--- src/rtl/beat_judge_if.sv ---
// Signal bundle between the button/score side and the beat_judge hit judge.
// clk and rst stay as plain ports on the modules.
interface beat_judge_if;
    logic       start;
    logic [7:0] pattern;
    logic       button;
    logic       niceplay;
    logic       miss;
    logic       beat;
    logic [2:0] beat_idx;
    logic       running;
    logic       done;

    modport master (
        output start, pattern, button,
        input  niceplay, miss, beat, beat_idx, running, done
    );

    modport slave (
        input  start, pattern, button,
        output niceplay, miss, beat, beat_idx, running, done
    );
endinterface

--- src/rtl/beat_judge.sv ---
// Rhythm hit judge: plays an 8-slot note pattern, one registered niceplay/miss pulse per judgement.
// Pulses appear one cycle after the sampled press or window close; no backpressure, the score side must accept every pulse.
module beat_judge #(
    parameter int BEAT_PERIOD = 16,
    parameter int WINDOW      = 2
) (
    input  logic         clk,
    input  logic         rst,
    beat_judge_if.slave  bif
);
    localparam int PW     = $clog2(BEAT_PERIOD);
    localparam int CENTER = BEAT_PERIOD / 2;

    localparam logic [PW-1:0] PH_CENTER = PW'(CENTER);
    localparam logic [PW-1:0] PH_WIN_LO = PW'(CENTER - WINDOW);
    localparam logic [PW-1:0] PH_WIN_HI = PW'(CENTER + WINDOW);
    localparam logic [PW-1:0] PH_CLOSE  = PW'(CENTER + WINDOW + 1);
    localparam logic [PW-1:0] PH_LAST   = PW'(BEAT_PERIOD - 1);

    typedef enum logic {IDLE, RUN} state_t;

    state_t        state_q,    state_d;
    logic [PW-1:0] phase_q,    phase_d;
    logic [2:0]    idx_q,      idx_d;
    logic [7:0]    pat_q,      pat_d;
    logic          judged_q,   judged_d;
    logic          button_d_q, button_d_d;
    logic          niceplay_q, niceplay_d;
    logic          miss_q,     miss_d;
    logic          done_q,     done_d;

    logic press;
    logic in_win;
    logic note;

    always_comb begin
        state_d    = state_q;
        phase_d    = phase_q;
        idx_d      = idx_q;
        pat_d      = pat_q;
        judged_d   = judged_q;
        button_d_d = bif.button;
        niceplay_d = 1'b0;
        miss_d     = 1'b0;
        done_d     = 1'b0;

        press  = bif.button & ~button_d_q;
        in_win = (phase_q >= PH_WIN_LO) && (phase_q <= PH_WIN_HI);
        note   = pat_q[idx_q];

        if (state_q == IDLE) begin
            if (bif.start) begin
                state_d  = RUN;
                pat_d    = bif.pattern;
                phase_d  = '0;
                idx_d    = '0;
                judged_d = 1'b0;
            end
        end else begin
            // An out-of-window press leaves the note open; only a hit or the close judges it.
            if (note) begin
                if (!judged_q) begin
                    if (press && in_win) begin
                        niceplay_d = 1'b1;
                        judged_d   = 1'b1;
                    end else if (phase_q == PH_CLOSE) begin
                        miss_d   = 1'b1;
                        judged_d = 1'b1;
                    end else if (press) begin
                        miss_d = 1'b1;
                    end
                end
            end else if (press) begin
                miss_d = 1'b1;
            end

            if (phase_q == PH_LAST) begin
                if (idx_q == 3'd7) begin
                    state_d = IDLE;
                    done_d  = 1'b1;
                end else begin
                    phase_d  = '0;
                    idx_d    = idx_q + 3'd1;
                    judged_d = 1'b0;
                end
            end else begin
                phase_d = phase_q + PW'(1);
            end
        end
    end

    always_ff @(posedge clk) begin
        if (rst) begin
            state_q    <= IDLE;
            phase_q    <= '0;
            idx_q      <= '0;
            pat_q      <= '0;
            judged_q   <= 1'b0;
            button_d_q <= 1'b0;
            niceplay_q <= 1'b0;
            miss_q     <= 1'b0;
            done_q     <= 1'b0;
        end else begin
            state_q    <= state_d;
            phase_q    <= phase_d;
            idx_q      <= idx_d;
            pat_q      <= pat_d;
            judged_q   <= judged_d;
            button_d_q <= button_d_d;
            niceplay_q <= niceplay_d;
            miss_q     <= miss_d;
            done_q     <= done_d;
        end
    end

    assign bif.niceplay = niceplay_q;
    assign bif.miss     = miss_q;
    assign bif.done     = done_q;
    assign bif.running  = (state_q == RUN);
    assign bif.beat     = (state_q == RUN) && (phase_q == PH_CENTER);
    assign bif.beat_idx = idx_q;
endmodule

--- src/flat_wrapper.sv ---
// flat-port wrapper written by rule: the top's interface ports become plain ports
module beat_judge_flat 
#(
    parameter int BEAT_PERIOD = 16,
    parameter int WINDOW      = 2
)
  (clk, rst, bif_start, bif_pattern, bif_button, bif_niceplay, bif_miss, bif_beat, bif_beat_idx, bif_running, bif_done);
  beat_judge_if bif_i ();
  input  logic clk;
  input  logic rst;
  input wire logic [$bits(bif_i.start)-1:0] bif_start;
  input wire logic [$bits(bif_i.pattern)-1:0] bif_pattern;
  input wire logic [$bits(bif_i.button)-1:0] bif_button;
  output wire logic [$bits(bif_i.niceplay)-1:0] bif_niceplay;
  output wire logic [$bits(bif_i.miss)-1:0] bif_miss;
  output wire logic [$bits(bif_i.beat)-1:0] bif_beat;
  output wire logic [$bits(bif_i.beat_idx)-1:0] bif_beat_idx;
  output wire logic [$bits(bif_i.running)-1:0] bif_running;
  output wire logic [$bits(bif_i.done)-1:0] bif_done;
  assign bif_i.start = bif_start;
  assign bif_i.pattern = bif_pattern;
  assign bif_i.button = bif_button;
  assign bif_niceplay = bif_i.niceplay;
  assign bif_miss = bif_i.miss;
  assign bif_beat = bif_i.beat;
  assign bif_beat_idx = bif_i.beat_idx;
  assign bif_running = bif_i.running;
  assign bif_done = bif_i.done;
  beat_judge #(.BEAT_PERIOD(BEAT_PERIOD), .WINDOW(WINDOW)) u_core (.clk(clk), .rst(rst), .bif(bif_i));
endmodule
--- config.mk ---
export PLATFORM = ihp-sg13g2
export DESIGN_NAME = beat_judge_flat
export DESIGN_NICKNAME = d
export VERILOG_FILES = /design/src/rtl/beat_judge_if.sv /design/src/rtl/beat_judge.sv /design/src/flat_wrapper.sv
export SDC_FILE = /design/constraint.sdc
export NUM_CORES = 1
export LEC_CHECK = 0
export ABC_AREA = 0
export BUFFER_PORTS_ARGS = -buffer_cell sg13g2_buf_2
export CAP_MARGIN = 15
export CORE_AREA = 30 30 93 96
export DETAILED_ROUTE_END_ITERATION = 16
export DIE_AREA = 0 0 123 126
export PLACE_DENSITY_LB_ADDON = 0.25
export SYNTH_ARGS = -nofsm -noshare
export SYNTH_HDL_FRONTEND = slang
export SYNTH_SLANG_ARGS = --single-unit
export TNS_END_PERCENT = 20
--- constraint.sdc ---
create_clock -name clk -period 1.1 [get_ports clk]
set_input_delay 0 -clock clk [delete_from_list [all_inputs] [get_ports clk]]
set_output_delay 0 -clock clk [all_outputs]
set_load 0.02 [all_outputs]
---- Word-level counts from Yosys, hierarchy flattened ----
Index checks and enable logic that the tools add are counted.
word-level totals
  register bits ........................... 21
  input port bits ......................... 12
  word-level logic and storage cells ...... 65
cells by class
  add/subtract/negate cells ............... 2
  magnitude comparators ................... 3
  equal/unequal tests ..................... 7
  mux-type cells .......................... 29
  bitwise logic cells ..................... 5
  reduce and logical (&&, ||, !) cells .... 10
operator list
  cell                 number
  $mux 1               20
  $mux 4               4
  $eq 4x4->1 const B   3
  $mux 3               4
  $add 4x1->4 const B  1
  $ge 4x3->1 const B   1
  $le 4x4->1 const B   1
  $lt 3x4->1 const B   1
  $ne 2x2->1 const B   2
  $not 1->1            4
  $reduce_and 2->1     2
  $reduce_or 4->1      1
  $add 3x1->3 const B  1
  $bmux 1 s3           1
  $eq 3x3->1 const B   1
  $logic_and 1x1->1    3
  $ne 3x3->1 const B   1
  $reduce_and 3->1     1
  $reduce_or 3->1      1
  $reduce_bool 2->1    1
  $reduce_or 2->1      1
  $and 1x1->1          1

---- Longest topological paths before layout ----
Gate-level depths: netlist of run 1.
  depth in word-level cells ............... 9
  gate-level depth with buffers ........... 6
  mapped depth without buffers ............ 5

---- Worst setup path before layout of run 1 ----
No wires, ideal clock.
  path type ............................... register to register
  start point ............................. register u_core.idx_q[1] (netlist: u_core.bif.beat_idx[1])
  end point ............................... register u_core.miss_q (netlist: u_core.bif.miss)
  library setup time ...................... 0.138 ns
  data arrival time ....................... 0.849 ns
  data required time ...................... 0.962 ns
  slack ................................... 0.112 ns
  cell stages (with the launch flop) ...... 6
  path buffers ............................ 1
  period minus slack after synthesis ...... 0.988 ns
  cell sequence ........................... dfrbpq_1 -> buf_8 -> mux4_1 -> mux2_2 -> nand4_1 -> a221oi_1
on the way
  longest elaborated chain between the ends .. 3
RTL lines
  element                       line               RTL
  start: declaration            beat_judge.sv:24   logic [2:0] idx_q, idx_d;
  start signal: assignment      beat_judge.sv:106  idx_q <= idx_d;
  $bmux 1 s3                    beat_judge.sv:49   note = pat_q[idx_q];
  $mux 1 (not written as such)  beat_judge.sv:49
  $mux 1                        beat_judge.sv:61   if (note) begin
  end signal: assignment        beat_judge.sv:111  miss_q <= miss_d;
  end: declaration              beat_judge.sv:29   logic miss_q, miss_d;
No other way between the ends. The select of a mux whose other input is x is not followed.
A chain may end at the register's enable or synchronous reset.

---- Worst setup path in the final report of run 1 ----
  start point ............................. register u_core.idx_q[1] (netlist: u_core.bif.beat_idx[1])
  end point ............................... register u_core.phase_q[1]
on the way
  longest elaborated chain between the ends .. 3
RTL lines
  element                            line               RTL
  $eq 3x3->1                         beat_judge.sv:78   if (idx_q == 3'd7) begin
  $ne 3x3->1 (no source line)        n/a
  $reduce_and 2->1 (no source line)  n/a
  end signal: assignment             beat_judge.sv:105  phase_q <= phase_d;
  end: declaration                   beat_judge.sv:23   logic [PW-1:0] phase_q, phase_d;
No other way between the ends.

==> flow_metrics.env, run 1 <==
export IMPL_first_pass_iters=4
export IMPL_port_buffers=19
export IMPL_ioPinCount=20
export IMPL_yosys_area_top_type="dfrbpq_1"
export IMPL_floorplan_initialDensity_pct=49.0
export IMPL_cts_tree="built"
export IMPL_layout_nets=188
export IMPL_syn_inst=117
export IMPL_cts_max_level=2
export IMPL_stdcell_count=177
export IMPL_synth_avg_cell_area_um2=16.8
export IMPL_required_ns=1.18
export IMPL_dp_hpwl_um=2840
export IMPL_fp_dieH_um=126
export IMPL_viasPerCell=5.18
export IMPL_hold_class="input pin to register"
export IMPL_vias=916
export IMPL_multi_input_area_um2=826
export IMPL_drv_fanout=0
export IMPL_grt_pass1_wl_um=5940
export IMPL_yosysTopAreaCellShare_pct=52.4
export IMPL_r2r_cells=5
export IMPL_fp_coreArea_um2=4010
export IMPL_clk_pin_slew_ns=0.06
export IMPL_drv_slew=0
export IMPL_grt_overflow_total=0
export IMPL_cts_max_path_buffers=2
export IMPL_cts_root_buf="buf_2"
export IMPL_regArea_um2=1030
export IMPL_grt_use_total_pct=3.48
export IMPL_rsz0062_at_grt="true"
export IMPL_grt_pass1_vias=985
export IMPL_synth_area_um2=1960
export IMPL_r2r_start="u_core.bif.beat_idx[1]"
export IMPL_crit_type="register to register"
export IMPL_placed_cells=160
export IMPL_grt_max_degree=9
export IMPL_finalCriticalPeriod_ns=1.03
export IMPL_startpoint="u_core.bif.beat_idx[1]"
export IMPL_path_max_fanout=7
export IMPL_fmax_mhz=973
export IMPL_die_area_um2=15500
export IMPL_finalSetupViolCount=0
export IMPL_drt_total_wl_um=3690
export IMPL_timing_slew_headroom_pct=89.6
export IMPL_final_common_cell="buf_2"
export IMPL_wl_per_cell_um=20.8
export IMPL_irDropWorstVdd_mv=4.58
export IMPL_tap_cells=0
export IMPL_end_kind="register"
export IMPL_cp_start_kind="register"
export IMPL_cts_buffers=5
export IMPL_endpoint="u_core.phase_q[1]"
export IMPL_die_w_um=123
export IMPL_clock_sinks=21
export IMPL_drc=0
export IMPL_dr_wl_metal3_um=1580
export IMPL_clk_latency_ns=0.20
export IMPL_finalHoldViolations=0
export IMPL_antenna_found_initial=0
export IMPL_first_iter_violations=52
export IMPL_final_cell_mix="buf_2 (24), nand2_1 (23), dfrbpq_1 (21), tiehi (21), a21oi_1 (17)"
export IMPL_yosys_cell_types_count=26
export IMPL_ys_seq_area_share_pct=52.4
export IMPL_r2r_end="u_core.phase_q[1]"
export IMPL_power_mw=1.47
export IMPL_max_cap_viol_count=0
export IMPL_status="finished clean"
export IMPL_rows=17
export IMPL_cp_arrival_ns=1.10
export IMPL_dpl_cell_area_um2=2270
export IMPL_worst_pin_slew_ns=0.261
export IMPL_synth_area_top_cells="dfrbpq_1 (52%), nand2_1 (8.5%), a21oi_1 (7.9%), mux4_1 (3.9%), nor2_1 (3.3%)"
export IMPL_n_antenna_cell=0
export IMPL_synth_warnings=1
export IMPL_wl_metal2_um=2050
export IMPL_p_leak_nw=105
export IMPL_wl_metal4_um=66
export IMPL_postCtsSetupRepairBufs=0
export IMPL_skew_ns=0.00870
export IMPL_nFillCells=225
export IMPL_final_core_util_pct=62.0
export IMPL_ant_nets=0
export IMPL_min_period_over_period_pct=93.4
export IMPL_drive_gt1_share_pct=18.6
export IMPL_gp_congestion=0.500
export IMPL_top_layer_used="Metal4"
export IMPL_layout_area_overhead_vs_synth_pct=26.7
export IMPL_ys_ff_latch=21
export IMPL_rrSetupSlack_ns=0.07
export IMPL_final_area_um2=2490
export IMPL_cellPowerDensity_nw_per_um2=589
[power by group]
group / internal (mW) / total (mW) / switching, mW
sequential: 1.06 / 1.07 / 0.0123
combinational: 0.0629 / 0.137 / 0.0745
clock: 0.0988 / 0.259 / 0.160
total: 1.22 / 1.47 / 0.247
[logic make-up (layout without fill, tap and decap cells)]
| family | count (synthesis) | in the layout | synth area share [%] |
|---|---|---|---|
| buffers and inverters | 11 | 51 | 5.55 |
| multiplexers | 3 | 3 | 4.90 |
| other | 1 | 21 | 0.370 |
| flip-flops | 21 | 21 | 52.4 |
| AND/OR/NAND/NOR | 53 | 53 | 22.6 |
| AO/OA/AOI/OAI | 28 | 28 | 14.2 |
[worst max-delay path, stage by stage (launching register included)]
cell and delay [ns]:
dfrbpq_1 0.30, nand3_1 0.20, a21oi_2 0.13, and2_2 0.14, a21oi_2 0.04, nor3_2 0.09
[metal layers]
layer | track usage, % | up-vias
Metal5 | 0 | -
Metal4 | 0 | 0
Metal3 | 5.49 | 13
Metal2 | 8.84 | 388
Metal1 | - | 515
[flip-flops by register name, summed over array words and instances, names as in the netlist]
register	flops
u_core.pat_q	8
u_core.phase_q	4
u_core.bif.beat_idx	3
u_core.bif.done	1
u_core.bif.miss	1
u_core.bif.niceplay	1
u_core.bif.running	1
u_core.button_d_q	1
u_core.judged_q	1
[repair_timing]
item	4_1_cts	5_1_grt
hold endpoints to repair	9	0
gates resized for setup	0	3
hold buffers	9	0
endpoints found under the setup margin	0	3
[cell type report]
type                            count  share of cell area, %
Sequential cell                    21                   41.4
Multi-Input combinational cell     84                   33.2
Timing Repair Buffer               37                   15.5
Tie cell                           21                   6.13
Clock buffer                        5                   1.82
Inverter                            6                   1.39
Clock inverter                      3                  0.656
[synth_stat cells (all sizes together)]
cell type	count
nand4	2
nor2	9
a21o	1
o21ai	4
a221oi	1
nand3	3
a21oi	19
tiehi	1
buf	5
a22oi	3
inv	6
dfrbpq	21
nand2	23
nand2b	1
nor4	2
nor2b	6
and2	3
mux4	2
mux2	1
nor3	4
[worst min path at each step]
stage / startpoint / end / slack [ns] / depth (start not counted)
floorplan: bif_button / u_core.button_d_q / 0.09 / 1
global placement: bif_button / u_core.button_d_q / 0.17 / 2
detailed placement: bif_button / u_core.button_d_q / 0.17 / 2
CTS: rst / u_core.bif.beat_idx[0] / 0.03 / 4
global route: rst / u_core.bif.beat_idx[0] / 0.02 / 4
finish: rst / u_core.phase_q[2] / 0.04 / 4
[per-stage QoR]
stage,setup WS (ns),hold slack [ns],setup TNS [ns]
after CTS,0.0745,0.0281,0
after floorplan,0.112,0.0901,0
after global routing,-0.0158,0.0234,-0.0158
after global placement,0.154,0.166,0
after detailed placement,0.100,0.167,0
final,0.0726,0.0403,0
Power figures use the tool's default switching activity.
==> inputs of run 2 (changes only) <==
Clock period 1.1 ns to 1.2 ns, I/O delays scaled along.
==> run 2 against run 1 <==
Compared with the run above:
- maximum frequency is 1.5% lower
- sequential cell count stayed put
- final area is 0.66% lower
- worst hold slack worse by 0.0012 ns
- cell count is 0.56% lower
- die area stayed put
- clock power is 8.5% lower
- routed wire length is 11% lower
- critical path type unchanged
- highest routed layer unchanged
==> flow_metrics.env, run 2 (same netlist as run 1, synthesis figures left out) <==
export IMPL_viasPerCell=5.19
export IMPL_hold_path_startpoint="rst"
export IMPL_clk_latency_ns=0.19
export IMPL_rrSetupSlack_ns=0.16
export IMPL_antenna_found_initial=0
export IMPL_die_w_um=123
export IMPL_floorplan_initialDensity_pct=49.0
export IMPL_cts_tree="built"
export IMPL_r2r_start="u_core.bif.beat_idx[1]"
export IMPL_min_period_over_period_pct=86.9
export IMPL_layout_nets=187
export IMPL_tap_cells=0
export IMPL_clk_pin_slew_ns=0.06
export IMPL_finalCriticalPeriod_ns=1.04
export IMPL_cts_max_level=2
export IMPL_dr_wl_metal3_um=1510
export IMPL_first_iter_violations=33
export IMPL_die_area_um2=15500
export IMPL_gp_congestion=0.506
export IMPL_n_antenna_cell=0
export IMPL_p_leak_nw=106
export IMPL_layout_area_overhead_vs_synth_pct=25.9
export IMPL_max_cap_viol_count=0
export IMPL_crit_type="register to register"
export IMPL_wl_metal2_um=1740
export IMPL_worstHoldPathCells=4
export IMPL_stdcell_count=176
export IMPL_clock_sinks=21
export IMPL_skew_ns=0.00609
export IMPL_final_core_util_pct=61.6
export IMPL_r2r_cells=5
export IMPL_cp_arrival_ns=1.11
export IMPL_grt_use_total_pct=2.94
export IMPL_cts_root_buf="buf_2"
export IMPL_finalHoldViolations=0
export IMPL_final_cell_mix="buf_2 (24), nand2_1 (23), dfrbpq_1 (21), tiehi (21), a21oi_1 (17)"
export IMPL_wl_per_cell_um=18.7
export IMPL_largest_reg_flops=8
export IMPL_status="finished clean"
export IMPL_cts_buffers=5
export IMPL_fp_coreArea_um2=4010
export IMPL_worst_pin_slew_ns=0.258
export IMPL_timing_slew_headroom_pct=89.7
export IMPL_end_kind="register"
export IMPL_drive_gt1_share_pct=17.0
export IMPL_fmax_mhz=959
export IMPL_grt_pass1_wl_um=5240
export IMPL_final_common_cell="buf_2"
export IMPL_dp_hpwl_um=2610
export IMPL_irDropWorstVdd_mv=4.84
export IMPL_drv_slew=0
export IMPL_rsz0062_at_grt="false"
export IMPL_wl_metal4_um=44
export IMPL_path_max_fanout=7
export IMPL_drv_fanout=0
export IMPL_ant_nets=0
export IMPL_fp_dieH_um=126
export IMPL_final_setup_tns_ns=0
export IMPL_postCtsSetupRepairBufs=0
export IMPL_rows=17
export IMPL_finalSetupViolCount=0
export IMPL_regMostFlops="u_core.pat_q"
export IMPL_hold_class="input pin to register"
export IMPL_port_buffers=19
export IMPL_ioPinCount=20
export IMPL_drc=0
export IMPL_drt_total_wl_um=3300
export IMPL_vias=913
export IMPL_grt_pass1_vias=927
export IMPL_r2r_end="u_core.phase_q[0]"
export IMPL_cp_start_kind="register"
export IMPL_grt_max_degree=9
export IMPL_holdPathEnd="u_core.bif.beat_idx[0]"
export IMPL_cellPowerDensity_nw_per_um2=541
export IMPL_placed_cells=159
export IMPL_first_pass_iters=4
export IMPL_required_ns=1.27
export IMPL_cts_max_path_buffers=2
export IMPL_grt_overflow_total=0
-- run 2: per-stage QoR --
step	instance area, um2	hold WS [ns]	setup slack, ns	power (mW)
final	2470	0.0391	0.157	1.34
after global routing	2470	0.0447	0.0672	1.38
after CTS	2470	0.0359	0.148	1.34
after detailed placement	2260	0.168	0.181	1.10
after global placement	2260	0.165	0.189	1.10
after floorplan	2110	0.0901	0.212	1.07
-- run 2: worst max-delay path, cell delays in order (launching register included) --
cell	delay [ns]
dfrbpq_1	0.30
nand3_1	0.20
a21oi_2	0.14
and2_2	0.15
a21oi_1	0.07
nor2_1	0.06
-- run 2: worst max path at each step --
stage | from | endpoint | slack, ns | cells past startpoint
finish | u_core.bif.beat_idx[1] | u_core.phase_q[0] | 0.16 | 5
global route | u_core.bif.beat_idx[1] | u_core.phase_q[0] | 0.07 | 5
CTS | u_core.bif.beat_idx[1] | u_core.phase_q[0] | 0.15 | 5
detailed placement | u_core.bif.beat_idx[1] | u_core.phase_q[0] | 0.18 | 5
global placement | u_core.bif.beat_idx[1] | u_core.bif.miss | 0.19 | 4
floorplan | u_core.bif.beat_idx[1] | u_core.bif.miss | 0.21 | 5
-- run 2: repair_timing --
action / CTS / global route
hold endpoints to repair: 9 / 0
gates resized for setup: 0 / 0
hold buffers: 9 / 0
-- run 2: area by class of cell --
cell class                 count  area, um2
clock buffer                   5       45.4
fill                         221       1540
sequential                    21       1030
multi-input combinational     84        818
timing repair buffer          36        377
tie                           21        152
inverter                       6       32.7
clock inverter                 3       16.3
-- run 2: power by group --
| part | switching [mW] | total (mW) | internal, mW |
|---|---|---|---|
| Clock | 0.146 | 0.237 | 0.0908 |
| Combinational | 0.0636 | 0.121 | 0.0574 |
| Sequential | 0.0105 | 0.979 | 0.968 |
-- run 2: metal layers --
metal	global-route usage, %	up-vias	part of all wire (%)
Metal4	0	0	1.3
Metal3	4.98	6	46
Metal5	0	-	0
Metal1	-	511	-
Metal2	7.05	396	53
